<file path="src/rtl/rvscc_pkg.sv">
// Shared types and defaults for the memory-port arbiter.
package rvscc_pkg;

  localparam int unsigned DefAddrWidth = 32;
  localparam int unsigned DefDataWidth = 32;

  typedef enum logic [1:0] {
    StIdle       = 2'd0,
    StServeFetch = 2'd1,
    StServeData  = 2'd2
  } arb_state_e;

  // Counter width able to hold 0..max_streak, never narrower than one bit.
  function automatic int unsigned streak_width(input int unsigned max_streak);
    return (max_streak > 0) ? $clog2(max_streak + 1) : 1;
  endfunction

endpackage

</file>
<file path="src/rtl/arb_streak_counter.sv">
// Counts data grants issued while a fetch waits; saturates so fetch can win.
module arb_streak_counter
  import rvscc_pkg::*;
#(
  parameter int unsigned MAX_STREAK = 4,
  localparam int unsigned CntW = streak_width(MAX_STREAK)
) (
  input  logic clk_i,
  input  logic rst_i,
  input  logic idle_i,
  input  logic fetch_pending_i,
  input  logic data_grant_i,
  input  logic fetch_grant_i,
  output logic saturated_o
);

  logic [CntW-1:0] cnt_q, cnt_d;

  assign saturated_o = (cnt_q == CntW'(MAX_STREAK));

  always_comb begin
    cnt_d = cnt_q;
    if (fetch_grant_i || (idle_i && !fetch_pending_i)) begin
      cnt_d = '0;
    end else if (data_grant_i && fetch_pending_i && !saturated_o) begin
      cnt_d = cnt_q + CntW'(1);
    end
  end

  always_ff @(posedge clk_i or posedge rst_i) begin
    if (rst_i) begin
      cnt_q <= '0;
    end else begin
      cnt_q <= cnt_d;
    end
  end

endmodule

</file>
<file path="src/rtl/mem_port_arbiter.sv">
// Arbitrates fetch and data-stage requests onto one single-ported memory.
module mem_port_arbiter
  import rvscc_pkg::*;
#(
  parameter int unsigned ADDR_WIDTH      = DefAddrWidth,
  parameter int unsigned DATA_WIDTH      = DefDataWidth,
  parameter int unsigned MAX_DATA_STREAK = 4
) (
  input  logic                  clk,
  input  logic                  rst,
  input  logic                  if_req,
  input  logic [ADDR_WIDTH-1:0] if_addr,
  input  logic                  if_flush,
  output logic [DATA_WIDTH-1:0] if_rdata,
  output logic                  if_valid,
  output logic                  if_stall,
  input  logic                  dm_req,
  input  logic                  dm_we,
  input  logic [ADDR_WIDTH-1:0] dm_addr,
  input  logic [DATA_WIDTH-1:0] dm_wdata,
  output logic [DATA_WIDTH-1:0] dm_rdata,
  output logic                  dm_valid,
  output logic                  dm_stall,
  output logic                  mem_req,
  output logic                  mem_we,
  output logic [ADDR_WIDTH-1:0] mem_addr,
  output logic [DATA_WIDTH-1:0] mem_wdata,
  input  logic                  mem_ready,
  input  logic [DATA_WIDTH-1:0] mem_rdata
);

  arb_state_e            state_q, state_d;
  logic                  mem_req_q, mem_req_d;
  logic                  mem_we_q, mem_we_d;
  logic [ADDR_WIDTH-1:0] mem_addr_q, mem_addr_d;
  logic [DATA_WIDTH-1:0] mem_wdata_q, mem_wdata_d;
  logic [DATA_WIDTH-1:0] if_rdata_q, if_rdata_d;
  logic [DATA_WIDTH-1:0] dm_rdata_q, dm_rdata_d;
  logic                  if_valid_q, if_valid_d;
  logic                  dm_valid_q, dm_valid_d;
  logic                  flushed_q, flushed_d;

  logic is_idle, if_req_eff, grant_data, grant_fetch, streak_sat;

  // A flush in the grant cycle hides the fetch request from arbitration.
  assign is_idle     = (state_q == StIdle);
  assign if_req_eff  = if_req & ~if_flush;
  assign grant_data  = is_idle & dm_req & (~if_req_eff | ~streak_sat);
  assign grant_fetch = is_idle & if_req_eff & ~grant_data;

  arb_streak_counter #(
    .MAX_STREAK(MAX_DATA_STREAK)
  ) u_streak (
    .clk_i          (clk),
    .rst_i          (rst),
    .idle_i         (is_idle),
    .fetch_pending_i(if_req_eff),
    .data_grant_i   (grant_data),
    .fetch_grant_i  (grant_fetch),
    .saturated_o    (streak_sat)
  );

  always_comb begin
    state_d     = state_q;
    mem_req_d   = mem_req_q;
    mem_we_d    = mem_we_q;
    mem_addr_d  = mem_addr_q;
    mem_wdata_d = mem_wdata_q;
    if_rdata_d  = if_rdata_q;
    dm_rdata_d  = dm_rdata_q;
    if_valid_d  = 1'b0;
    dm_valid_d  = 1'b0;
    flushed_d   = flushed_q;
    unique case (state_q)
      StIdle: begin
        flushed_d = 1'b0;
        if (grant_data) begin
          state_d     = StServeData;
          mem_req_d   = 1'b1;
          mem_we_d    = dm_we;
          mem_addr_d  = dm_addr;
          mem_wdata_d = dm_wdata;
        end else if (grant_fetch) begin
          state_d     = StServeFetch;
          mem_req_d   = 1'b1;
          mem_we_d    = 1'b0;
          mem_addr_d  = if_addr;
          mem_wdata_d = '0;
        end
      end
      StServeFetch: begin
        if (if_flush) flushed_d = 1'b1;
        if (mem_ready) begin
          state_d   = StIdle;
          mem_req_d = 1'b0;
          // A flushed fetch still drains the memory but is never delivered.
          if (!flushed_q && !if_flush) begin
            if_rdata_d = mem_rdata;
            if_valid_d = 1'b1;
          end
        end
      end
      StServeData: begin
        if (mem_ready) begin
          state_d    = StIdle;
          mem_req_d  = 1'b0;
          dm_rdata_d = mem_rdata;
          dm_valid_d = 1'b1;
        end
      end
      default: state_d = StIdle;
    endcase
  end

  always_ff @(posedge clk or posedge rst) begin
    if (rst) begin
      state_q     <= StIdle;
      mem_req_q   <= 1'b0;
      mem_we_q    <= 1'b0;
      mem_addr_q  <= '0;
      mem_wdata_q <= '0;
      if_rdata_q  <= '0;
      dm_rdata_q  <= '0;
      if_valid_q  <= 1'b0;
      dm_valid_q  <= 1'b0;
      flushed_q   <= 1'b0;
    end else begin
      state_q     <= state_d;
      mem_req_q   <= mem_req_d;
      mem_we_q    <= mem_we_d;
      mem_addr_q  <= mem_addr_d;
      mem_wdata_q <= mem_wdata_d;
      if_rdata_q  <= if_rdata_d;
      dm_rdata_q  <= dm_rdata_d;
      if_valid_q  <= if_valid_d;
      dm_valid_q  <= dm_valid_d;
      flushed_q   <= flushed_d;
    end
  end

  assign mem_req   = mem_req_q;
  assign mem_we    = mem_we_q;
  assign mem_addr  = mem_addr_q;
  assign mem_wdata = mem_wdata_q;
  assign if_rdata  = if_rdata_q;
  assign dm_rdata  = dm_rdata_q;
  assign if_valid  = if_valid_q;
  assign dm_valid  = dm_valid_q;
  assign if_stall  = if_req & ~if_valid_q;
  assign dm_stall  = dm_req & ~dm_valid_q;

endmodule

</file>
<file path="config.mk">
export PLATFORM = asap7
export DESIGN_NAME = mem_port_arbiter
export DESIGN_NICKNAME = d
export VERILOG_FILES = /design/src/rtl/rvscc_pkg.sv /design/src/rtl/arb_streak_counter.sv /design/src/rtl/mem_port_arbiter.sv
export SDC_FILE = /design/constraint.sdc
export NUM_CORES = 1
export LEC_CHECK = 0
export BUFFER_PORTS_ARGS = -buffer_cell BUFx2_ASAP7_75t_R
export CAP_MARGIN = 25
export CORE_MARGIN = 1
export CORE_UTILIZATION = 56
export CORNER = TC
export CTS_BUF_LIST = BUFx4_ASAP7_75t_R BUFx8_ASAP7_75t_R BUFx16f_ASAP7_75t_R
export DETAILED_ROUTE_END_ITERATION = 10
export PLACE_DENSITY_LB_ADDON = 0.05
export SLEW_MARGIN = 20
export SYNTH_ARGS = -nofsm -noshare
export SYNTH_HDL_FRONTEND = slang
export SYNTH_SLANG_ARGS = --single-unit
</file>
<file path="constraint.sdc">
# times in ps, capacitances in fF
create_clock -name clk -period 799 [get_ports clk]
set_clock_uncertainty 5 [all_clocks]
set_input_delay 79.9 -clock clk [delete_from_list [all_inputs] [get_ports clk]]
set_output_delay 79.9 -clock clk [all_outputs]
set_load 0.5 [all_outputs]
</file>
## Word-level counts from Yosys, hierarchy flattened

Cells that the tools add are included.

| word-level totals | value |
|---|---|
| bits in registers | 138 |
| bits in latches | 0 |
| bits in writable memories | 0 |
| ROM bits | 0 |
| output and inout bits | 134 |
| logic and storage cells | 76 |
| memories kept | 0 |

| operators by class | value |
|---|---|
| add/subtract/negate cells | 1 |
| $mul | 0 |
| div/mod/pow operators | 0 |
| $lt $le $gt $ge | 0 |
| equality and inequality tests | 6 |
| shifts and indexed selects | 0 |
| muxes and demuxes | 23 |
| bitwise operators | 14 |
| reduce and logical (&&, ||, !) cells | 21 |

Operators with widths:

| cell | number |
|---|---|
| $mux W32 | 4 |
| $mux W1 | 11 |
| $reduce_and A2 Y1 | 4 |
| $reduce_bool A2 Y1 | 4 |
| $and A1 B1 Y1 | 7 |
| $mux W2 | 3 |
| $mux W3 | 2 |
| $not A1 Y1 | 6 |
| $reduce_and A3 Y1 | 2 |
| $logic_and A1 B1 Y1 | 4 |
| $logic_not A1 Y1 | 4 |
| $pmux W1 S2 | 2 |
| $pmux W2 S2 | 1 |
| $add A3 B1 Y3 const B | 1 |
| $eq A3 B3 Y1 const B | 1 |
| $ne A3 B1 Y1 const B | 1 |
| $eq A2 B1 Y1 const B | 1 |
| $eq A2 B2 Y1 const B | 1 |
| $logic_not A2 Y1 | 1 |
| $ne A2 B1 Y1 const B | 1 |
| $ne A2 B2 Y1 const B | 1 |
| $reduce_or A2 Y1 | 1 |
| $logic_or A1 B1 Y1 | 1 |
| $or A1 B1 Y1 | 1 |

## Logic depth before layout (Yosys ltp)

Gate-level depths: netlist of run 1.

| depth | value |
|---|---|
| depth in word-level cells | 10 |
| gate-level depth with buffers | 6 |

## Cells and area by module

Synthesis of run 1 repeated with hierarchy kept, for this count alone.

| unflattened totals | value |
|---|---|
| cell total of the unflattened synthesis | 649 |
| area total of the unflattened synthesis | 95.353 um^2 |

Modules (own cells, without submodules):

| module | instances | cells each | area an instance (um^2) |
|---|---|---|---|
| mem_port_arbiter | 1 | 629 | 92.714 |
| arb_streak_counter | 1 | 20 | 2.639 |

## Least setup slack after synthesis of run 1

No wires, ideal clock.

| timing path | value |
|---|---|
| path kind | input -> register |
| start | input port dm_req |
| end | register mem_wdata_q[3] (netlist: mem_wdata[3]) |
| setup time | 21.6 ps |
| arrival time | 233.4 ps |
| required time | 772.4 ps |
| path slack | 539.0 ps |
| stages on the path | 6 |
| buffers on the path | 3 |
| cell sequence | BUFx3 -> AO21x2 -> NAND2x1 -> BUFx3 -> BUFx3 -> AO32x1 |

| between the ends | value |
|---|---|
| longest elaborated chain between the ends | 6 |

Ends and longest elaborated chain:

| element | line | text |
|---|---|---|
| start: declaration | mem_port_arbiter.sv:17 | `input logic dm_req,` |
| $and A1 B1 Y1 * (2 in series) | mem_port_arbiter.sv:48 | `assign grant_data = is_idle & dm_req & (~if_req_eff \| ~streak_sat);` |
| $not A1 Y1 | mem_port_arbiter.sv:49 | `assign grant_fetch = is_idle & if_req_eff & ~grant_data;` |
| $and A1 B1 Y1 | mem_port_arbiter.sv:49 |  |
| $reduce_bool A2 Y1 (no source line) | - |  |
| $reduce_and A2 Y1 (no source line) | - |  |
| end signal: assignment | mem_port_arbiter.sv:132 | `mem_wdata_q <= mem_wdata_d;` |
| end: declaration | mem_port_arbiter.sv:36 | `logic [DATA_WIDTH-1:0] mem_wdata_q, mem_wdata_d;` |

Mark *: on every way between the ends. The rest lies on a longest branch, timed or not.
A chain may end at the register's enable or synchronous reset.

## Worst setup path after layout of run 1

| timing path | value |
|---|---|
| start | register state_q[1] |
| end | register mem_wdata_q[7] (netlist: mem_wdata[7]) |

| between the ends | value |
|---|---|
| longest elaborated chain between the ends | 7 |

Ends and longest elaborated chain:

| element | line | text |
|---|---|---|
| start: declaration | mem_port_arbiter.sv:32 | `arb_state_e state_q, state_d;` |
| start signal: assignment | mem_port_arbiter.sv:117 | `state_q <= StIdle;` |
| start signal: assignment | mem_port_arbiter.sv:128 | `state_q <= state_d;` |
| $logic_not A2 Y1 * | mem_port_arbiter.sv:46, mem_port_arbiter.sv:74 |  |
| $and A1 B1 Y1 (2 in series) | mem_port_arbiter.sv:48 |  |
| $not A1 Y1 | mem_port_arbiter.sv:49 |  |
| $and A1 B1 Y1 | mem_port_arbiter.sv:49 |  |
| $reduce_bool A2 Y1 (no source line) | - |  |
| $reduce_and A2 Y1 (no source line) | - |  |

Marked as above.

==> results of run 1 <==
state kept, by name (all words and copies together) (netlist names), 2 cells and up:
register	flops
u_streak.cnt_q	3
dm_rdata	32
mem_wdata	32
state_q	2
mem_addr	32
if_rdata	32
metrics by stage:
step | hold slack (ps) | area, sq um | instances | setup WS [ps]
CTS | 3.81 | 131 | 1201 | 331
detailed placement | 59.5 | 122 | 1136 | 324
floorplan | 57.6 | 103 | 817 | 341
global route | 2.19 | 131 | 1202 | 312
global placement | 60.5 | 122 | 1136 | 326
finish | 6.67 | 131 | 1202 | 322
cells in the mapped netlist:
library cell	number
NAND2x1_ASAP7_75t_R	3
DFFASRHQNx1_ASAP7_75t_R	138
AO32x1_ASAP7_75t_R	35
OA21x2_ASAP7_75t_R	65
BUFx3_ASAP7_75t_R	17
INVx1_ASAP7_75t_R	204
BUFx2_ASAP7_75t_R	23
XOR2x2_ASAP7_75t_R	2
AND2x2_ASAP7_75t_R	6
AND4x2_ASAP7_75t_R	1
AND3x1_ASAP7_75t_R	35
AO21x2_ASAP7_75t_R	1
INVx3_ASAP7_75t_R	1
AOI221x1_ASAP7_75t_R	32
NAND2x2_ASAP7_75t_R	1
OR3x1_ASAP7_75t_R	2
BUFx4f_ASAP7_75t_R	1
INVx2_ASAP7_75t_R	2
OR5x2_ASAP7_75t_R	2
AO21x1_ASAP7_75t_R	5
BUFx6f_ASAP7_75t_R	6
AND4x1_ASAP7_75t_R	33
OR2x2_ASAP7_75t_R	64
TIEHIx1_ASAP7_75t_R	1
critical path: cells and delay by family (launching register included):
family                 cells  cell delay (ps)
flip-flops                 1               86
AND/OR/NAND/NOR            2              193
AO/OA/AOI/OAI              1               53
buffers and inverters      1               83
power groups by stage:
stage	logic [uW]	clock network (uW)	registers (uW)
after CTS	414	251	396
after global routing	437	258	402
final	412	249	397
after global placement	406	0	399
after floorplan	279	0	393
after detailed placement	410	0	400
worst paths after layout:
check / startpoint / end / slack [ps]
min: mem_rdata[15] / if_rdata[15] / 7
max: state_q[1] / mem_wdata[7] / 322
max reg2reg: state_q[1] / mem_wdata[7] / 322
max in group asynchronous: rst / mem_wdata[24] / 592
min in group asynchronous: rst / mem_wdata[9] / 16
min reg2reg: mem_addr[2] / mem_addr[2] / 60
routing by layer:
metal	track usage [%]	part of all wire [%]
M4	5.80	16
M2	25.8	32
M3	22.3	46
M7	0	0
M5	5.31	6.8
M6	0	0
cell type report:
cell class / instances / area, sq um
Clock buffer: 20 / 5.61
Clock inverter: 11 / 0.889
Tie cell: 138 / 6.04
Timing Repair Buffer: 305 / 22.3
Multi-Input combinational cell: 287 / 31.6
Tap cell: 96 / 2.80
Fill cell: 894 / 39.4
Sequential cell: 138 / 52.3
Inverter: 207 / 9.17
cells by family after synthesis:
logic type                Yosys count  share of synthesized area, %
DFF                               138                          53.8
AOI/OAI and AO/OA                 138                          18.3
other                               1                        0.0450
and+or+nand+nor                   147                          13.9
xor gates and xnor gates            2                         0.330
buffers and inverters             254                          13.6
repair_timing:
| action | in CTS | in global routing |
|---|---|---|
| hold buffers | 34 | 1 |
| endpoints found under the hold margin | 34 | 1 |
| setup buffers | 0 | 0 |
| resized for setup | 0 | 0 |
==> out/results.tsv, run 1 <==
stage	metric	value	unit
outcome	status	complete, no violations	
worst_setup_path	Max stage delay cell, worst path	AND2x2_ASAP7_75t_R	
worst_hold_path	class of the most critical hold timing path	in -> reg	
worst_setup_path	class of the most critical setup path	reg -> reg	
sta	setup_tns	0	ps
cells_and_area	Diodes inserted	0	
worst_setup_path	longest individual stage delay on the worst path	103	ps
sta	final hold violation count	0	
logic_synthesis	area share of the leading cell type in the synthesized netlist	53.8	%
cts	CTS root buffer	BUFx4_ASAP7_75t_R	
pwr	static leakage	0.0886	uW
grt	number of global-route vias before repair	7382	
routing	WL M2	719	um
worst_setup_path	required time of the worst setup path	876	ps
cts	deepest level of the CTS H-tree	4	
die	standard-cell row count	48	
logic_synthesis	average cell area after synthesis	0.143	sq um
die	Die Y-Extent	15.2	um
sta	fin crit period	477	ps
pwr	Reg power frac	37.5	%
cells_and_area	Final Net Count	1229	
worst_setup_path	Critical Path AT	554	ps
grt	wire length of the first global-routing pass	3.51	mm
pwr	clock network power share	23.5	%
grt	global-route total usage across every layer	11.9	%
worst_setup_path	number of cells on the worst reg-to-reg path	4	
cts	TritonCTS clock tree	done	
logic_synthesis	Yosys warnings	1	
cts	number of buffers between clock root and the deepest sink	2	
sta	final setup vio count	0	
logic_synthesis	Seq cells post-synth	138	
pwr	total power	1060	uW
cts	Clock transition at path regs	15	ps
pwr	Logic pwr share	39.0	%
routing	DRC violations left	0	
worst_setup_path	crit start category	flip-flop	
routing	total wire length after detailed routing	2.27	mm
pwr	switching share of power	31.3	%
worst_hold_path	number of stages on the worst hold path	3	
cells_and_area	leading cell type in the layout, fill and taps excluded	BUFx2_ASAP7_75t_R	
routing	via total after detailed routing	7752	
logic_synthesis	Synth area leaders	DFFASRHQNx1_ASAP7_75t_R, INVx1_ASAP7_75t_R, OA21x2_ASAP7_75t_R	
worst_setup_path	crit-path max FO	68	
logic_synthesis	instance count of the mapped netlist	680	
sta	worst slew pin tran	237	ps
die	Die W	15.2	um
job	number of violations of the max-capacitance limit	0	
die	die area	230	sq um
logic_synthesis	area of the mapped netlist	97.2	sq um
placed_design	I/O Buffers	268	
cts	clock net sink count	138	
cts	clock buffer count from CTS	17	
logic_synthesis	dominant cell type by area after synthesis	DFFASRHQNx1_ASAP7_75t_R	
pwr	Pwr per Cell Area	8090	mW/mm^2
sta	RSZ-0062 raised after global routing	false	
routing	M4 wire length	356	um
worst_setup_path	sort of element at the end of the critical path	flip-flop	
routing	Post-DRT Antenna Nets	0	
routing	via density per instance	6.45	
routing	number of iterations in the first detailed-routing pass	4	
cts	Clk Latency, worst-skew pair	105	ps
cells_and_area	most frequent cells in the layout	BUFx2_ASAP7_75t_R, INVx1_ASAP7_75t_R, DFFASRHQNx1_ASAP7_75t_R, TIEHIx1_ASAP7_75t_R, OA21x2_ASAP7_75t_R	
logic_synthesis	share of the yosys chip area belonging to registers	53.8	%
routing	average detailed-routed wire length per instance	1.89	um
die	starting density of the core	57.2	%
die	Core Region	170	sq um
sta	relative max-transition margin	26.0	%
grt	maximum number of pins on one net before global-route repair	87	
pwr	internal power of the cells	726	uW
pwr	net switching power of the design	331	uW
sta	fraction of the cycle the final worst path needs	59.7	%
cells_and_area	Layout Utilization	76.9	%
routing	initial DRC count	323	
grt	Overflow after GRT	0	
pwr	Peak supply drop	2.69	mV
worst_setup_path	sequence of cells on the critical path	AND2x2 -> NAND2x1 -> BUFx3 -> AO32x1	
routing	routed length on M3	1.04	mm
cells_and_area	synthesis-to-finish area growth	34.4	%
sta	final max-slew violation count	0	
placed_design	DP Wirelength	1.58	mm
cells_and_area	fraction of layout instances using a drive strength above 1	43.7	%
placed_design	global placer's final weighted congestion	0.620	
logic_synthesis	number of distinct library cell variants in the gate-level netlist after synthesis	24	
sta	Fmax	2100	MHz
die	boundary pin count	269	
No activity file was read; power rests on OpenSTA's default activity.
==> inputs of run 2 (changes only) <==
--- a/config.mk
+++ b/config.mk
@@ -5,10 +5,11 @@
 export SDC_FILE = /design/constraint.sdc
 export NUM_CORES = 1
 export LEC_CHECK = 0
+export ABC_AREA = 1
 export BUFFER_PORTS_ARGS = -buffer_cell BUFx2_ASAP7_75t_R
 export CAP_MARGIN = 25
 export CORE_MARGIN = 1
-export CORE_UTILIZATION = 56
+export CORE_UTILIZATION = 52
 export CORNER = TC
 export CTS_BUF_LIST = BUFx4_ASAP7_75t_R BUFx8_ASAP7_75t_R BUFx16f_ASAP7_75t_R
 export DETAILED_ROUTE_END_ITERATION = 10
==> constraint.sdc (replaced) <==
# times in ps, capacitances in fF
create_clock -name clk -period 470 [get_ports clk]
set_clock_uncertainty 5 [all_clocks]
set_input_delay 47 -clock clk [delete_from_list [all_inputs] [get_ports clk]]
set_output_delay 47 -clock clk [all_outputs]
set_load 0.5 [all_outputs]
==> out/results.tsv, run 2 <==
stage	metric	value	unit	change
logic_synthesis	instance count of the mapped netlist	639		-6.0%
logic_synthesis	Synth area leaders	DFFASRHQNx1_ASAP7_75t_R, AOI21x1_ASAP7_75t_R, INVx1_ASAP7_75t_R		
routing	number of iterations in the first detailed-routing pass	4		unchanged
worst_setup_path	number of cells on the worst reg-to-reg path	7		+3
worst_setup_path	endpoint of the lowest-slack register-to-register path	mem_addr[26]		
logic_synthesis	area of the mapped netlist	96.6	sq um	-0.63%
worst_setup_path	required time of the worst setup path	550	ps	-326 ps
routing	via total after detailed routing	9356		+21%
cts	clock net sink count	138		unchanged
cells_and_area	synthesis-to-finish area growth	65.3	%	
grt	maximum number of pins on one net before global-route repair	79		-9.2%
worst_setup_path	Worst path top cell family by delay	compound AO/OA/AOI/OAI gates		
cts	number of buffers between clock root and the deepest sink	2		unchanged
logic_synthesis	average cell area after synthesis	0.151	sq um	+5.7%
outcome	status	finished with violations		
logic_synthesis	list of most frequent post-synthesis cells	INVx1_ASAP7_75t_R, DFFASRHQNx1_ASAP7_75t_R, NAND2x1_ASAP7_75t_R, AOI21x1_ASAP7_75t_R, NOR2x1_ASAP7_75t_R		
cts	Clock transition at path regs	14	ps	about the same
worst_setup_path	sequence of cells on the critical path	NAND2x2 -> AO21x2 -> BUFx6f -> AOI21x1 -> BUFx2 -> AOI21x1 -> BUFx2		
sta	fraction of the cycle the final worst path needs	76.3	%	+17 points
routing	via density per instance	5.93		-8.0%
placed_design	DP Worst Slack	157	ps	-167 ps
worst_setup_path	Critical Path AT	439	ps	-115 ps
logic_synthesis	share of the yosys chip area belonging to registers	54.1	%	+0.34 points
cells_and_area	leading cell type in the layout, fill and taps excluded	BUFx2_ASAP7_75t_R		
cts	deepest level of the CTS H-tree	4		unchanged
worst_setup_path	sort of element at the end of the critical path	flip-flop		
routing	Post-DRT Antenna Nets	0		unchanged
outcome	violations in the final reports	hold timing		
die	Die Y-Extent	15.6	um	+3.0%
worst_setup_path	startpoint of the most critical register-to-register path	state_q[1]		
worst_setup_path	longest individual stage delay on the worst path	85	ps	-18 ps
cts	Clk Latency, worst-skew pair	105	ps	about the same
cells_and_area	most frequent cells in the layout	BUFx2_ASAP7_75t_R, INVx1_ASAP7_75t_R, DFFASRHQNx1_ASAP7_75t_R, TIEHIx1_ASAP7_75t_R, NAND2x1_ASAP7_75t_R		
logic_synthesis	Yosys warnings	1		unchanged
cts	TritonCTS clock tree	done		
cts	cells resized by post-CTS repair	0		unchanged
pwr	Reg power frac	32.9	%	-4.6 points
logic_synthesis	Seq cells post-synth	138		unchanged
cells_and_area	fraction of layout instances using a drive strength above 1	54.4	%	+11 points
die	Core Region	183	sq um	+7.6%
sta	final setup vio count	0		unchanged
cts	CTS root buffer	BUFx4_ASAP7_75t_R		
routing	DRC violations left	0		unchanged
worst_setup_path	class of the most critical setup path	reg -> reg		
logic_synthesis	number of distinct library cell variants in the gate-level netlist after synthesis	23		-4.2%
job	number of violations of the max-capacitance limit	0		unchanged
logic_synthesis	most frequently used cell type in the post-synthesis netlist	INVx1_ASAP7_75t_R		
die	standard-cell row count	50		+4.2%
sta	RSZ-0062 raised after global routing	false		
logic_synthesis	dominant register cell in the synthesized netlist	DFFASRHQNx1_ASAP7_75t_R		
placed_design	Placed Cells	1116		-1.8%
worst_setup_path	Reg2Reg Setup Slack	111	ps	-211 ps
pwr	internal power of the cells	1420	uW	+95%
sta	setup_tns	0	ps	unchanged
worst_setup_path	number of buffer and inverter stages on the critical path	3		+2
routing	total wire length after detailed routing	2.92	mm	+29%
sta	setup ws final	111	ps	-211 ps
logic_synthesis	area share of the leading cell type in the synthesized netlist	54.1	%	+0.34 points
worst_setup_path	CP Depth	7		+3
grt	wire length of the first global-routing pass	3.79	mm	+8.1%
worst_setup_path	startpoint of the most critical setup path	state_q[1]		
pwr	Logic pwr share	46.6	%	+7.6 points
die	boundary pin count	269		unchanged
sta	worst slew pin tran	247	ps	+10.4 ps
sta	minimum hold slack	-5.85	ps	-12.5 ps
sta	final max-slew violation count	0		unchanged
worst_setup_path	crit-path max FO	34		-50%
routing	routed length on M3	1.50	mm	+44%
cells_and_area	Layout Cell Area excl Fill	160	sq um	+22%
routing	M4 wire length	422	um	+19%
pwr	total power	2140	uW	+100%
cells_and_area	Final Net Count	1599		+30%
logic_synthesis	FFs w/ async S/R, synth	100	%	unchanged
placed_design	placed instance area	122	sq um	about the same
pwr	Peak supply drop	5.79	mV	+120%
pwr	clock network power share	20.5	%	-3.0 points
cells_and_area	Diodes inserted	0		unchanged
placed_design	I/O Buffers	268		unchanged
die	starting density of the core	52.8	%	-4.4 points
logic_synthesis	dominant cell type by area after synthesis	DFFASRHQNx1_ASAP7_75t_R		
routing	average detailed-routed wire length per instance	1.85	um	-1.9%
sta	relative max-transition margin	22.7	%	-3.2 points
routing	WL M2	830	um	+15%
die	die area	244	sq um	+6.1%
sta	final hold violation count	3		+3
grt	Overflow after GRT	0		unchanged
pwr	switching share of power	33.7	%	+2.4 points
die	Die W	15.6	um	+3.0%
pwr	net switching power of the design	721	uW	+120%
worst_setup_path	Max stage delay cell, worst path	DFFASRHQNx1_ASAP7_75t_R		
grt	number of global-route vias before repair	7866		+6.6%
worst_hold_path	class of the most critical hold timing path	in -> async		
placed_design	global placer's final weighted congestion	0.557		-10%
grt	global-route total usage across every layer	12.1	%	+0.21 points
routing	initial DRC count	171		-47%
cells_and_area	Final Non-Filler Cells	1577		+31%
worst_setup_path	crit start category	flip-flop		
worst_setup_path	end point of the critical path	mem_addr[26]		
placed_design	DP Wirelength	1.58	mm	-0.32%
sta	fin crit period	359	ps	-118 ps
cts	clock buffer count from CTS	17		unchanged
sta	Fmax	2790	MHz	+33%
pwr	Pwr per Cell Area	13400	mW/mm^2	+65%
pwr	static leakage	0.115	uW	+29%
## run 2: cell count changes in the layout (fill, tap and decap cells not counted), sizes merged, moves of 35 or more
cell and delta:
OR2 -64, BUF +402, AO32 -35, NAND2 +67
NOR2 +36, INV -66, AOI21 +69, OA21 -65
OAI21 +35
## run 2: worst register-to-register path: stages (launching register included)
cell                     delay (ps)
DFFASRHQNx1_ASAP7_75t_R          85
NAND2x2_ASAP7_75t_R              32
AO21x2_ASAP7_75t_R               70
BUFx6f_ASAP7_75t_R               50
AOI21x1_ASAP7_75t_R              42
BUFx2_ASAP7_75t_R                25
AOI21x1_ASAP7_75t_R              11
BUFx2_ASAP7_75t_R                19
## run 2: routing by layer
metal  up-vias  share of wire [%]  GRT usage [%]
M1        3472                  -              -
M2        4805                 28           25.7
M3         893                 51           23.3
M4         184                 14           5.59
M5           2                5.8           5.51
M6           0                  0              0
M7           -                  0              0
## run 2: how the worst min path moves through the flow
| stage | start | to | slack (ps) | depth (start not counted) |
|---|---|---|---|---|
| 5_1_grt | rst | if_rdata[21] | -5 | 4 |
| 3_5_place_dp | if_rdata[0] | if_rdata[0] | 52 | 1 |
| 2_1_floorplan | dm_wdata[0] | mem_wdata[0] | 48 | 1 |
| 4_1_cts | dm_addr[5] | mem_addr[5] | -42 | 3 |
| 6_report | rst | if_rdata[21] | -6 | 4 |
| 3_3_place_gp | if_rdata[12] | if_rdata[12] | 51 | 1 |
## run 2: area by class of cell
| class | count | area, sq um |
|---|---|---|
| flip-flops and latches | 138 | 52.3 |
| repair buffers | 706 | 52.1 |
| multi-input cells | 322 | 33.4 |
| fillers | 693 | 23.3 |
| inverters | 141 | 6.23 |
| tie cells | 138 | 6.04 |
| clock buffers | 21 | 5.86 |
| well taps | 100 | 2.92 |
| clock inverters | 11 | 0.846 |
## run 2: power groups by stage
stage | Combinational, uW | Sequential [uW] | Clock, uW
floorplan | 540 | 689 | 0
global placement | 737 | 703 | 0
detailed placement | 746 | 704 | 0
CTS | 883 | 698 | 439
global route | 1040 | 713 | 452
finish | 997 | 704 | 437
## run 2: cells by family after synthesis
| family | after synthesis | share of synthesized area, % |
|---|---|---|
| and+or+nand+nor | 150 | 13.8 |
| buffers and inverters | 178 | 11.3 |
| other | 1 | 0.0453 |
| DFF | 138 | 54.1 |
| AOI/OAI and AO/OA | 170 | 20.4 |
| xor gates and xnor gates | 2 | 0.332 |
## run 2: metrics by stage
stage / utilization, % / hold WS [ps]
floorplan: - / 48.4
global route: 87.3 / -5.05
CTS: 79.5 / -41.6
detailed placement: 66.5 / 51.6
global placement: 66.4 / 51.4
finish: 87.3 / -5.85
## run 2: repair_timing
action / in CTS / in global routing
endpoints found under the hold margin: 210 / 147
hold buffers: 233 / 196
setup buffers: 0 / 0
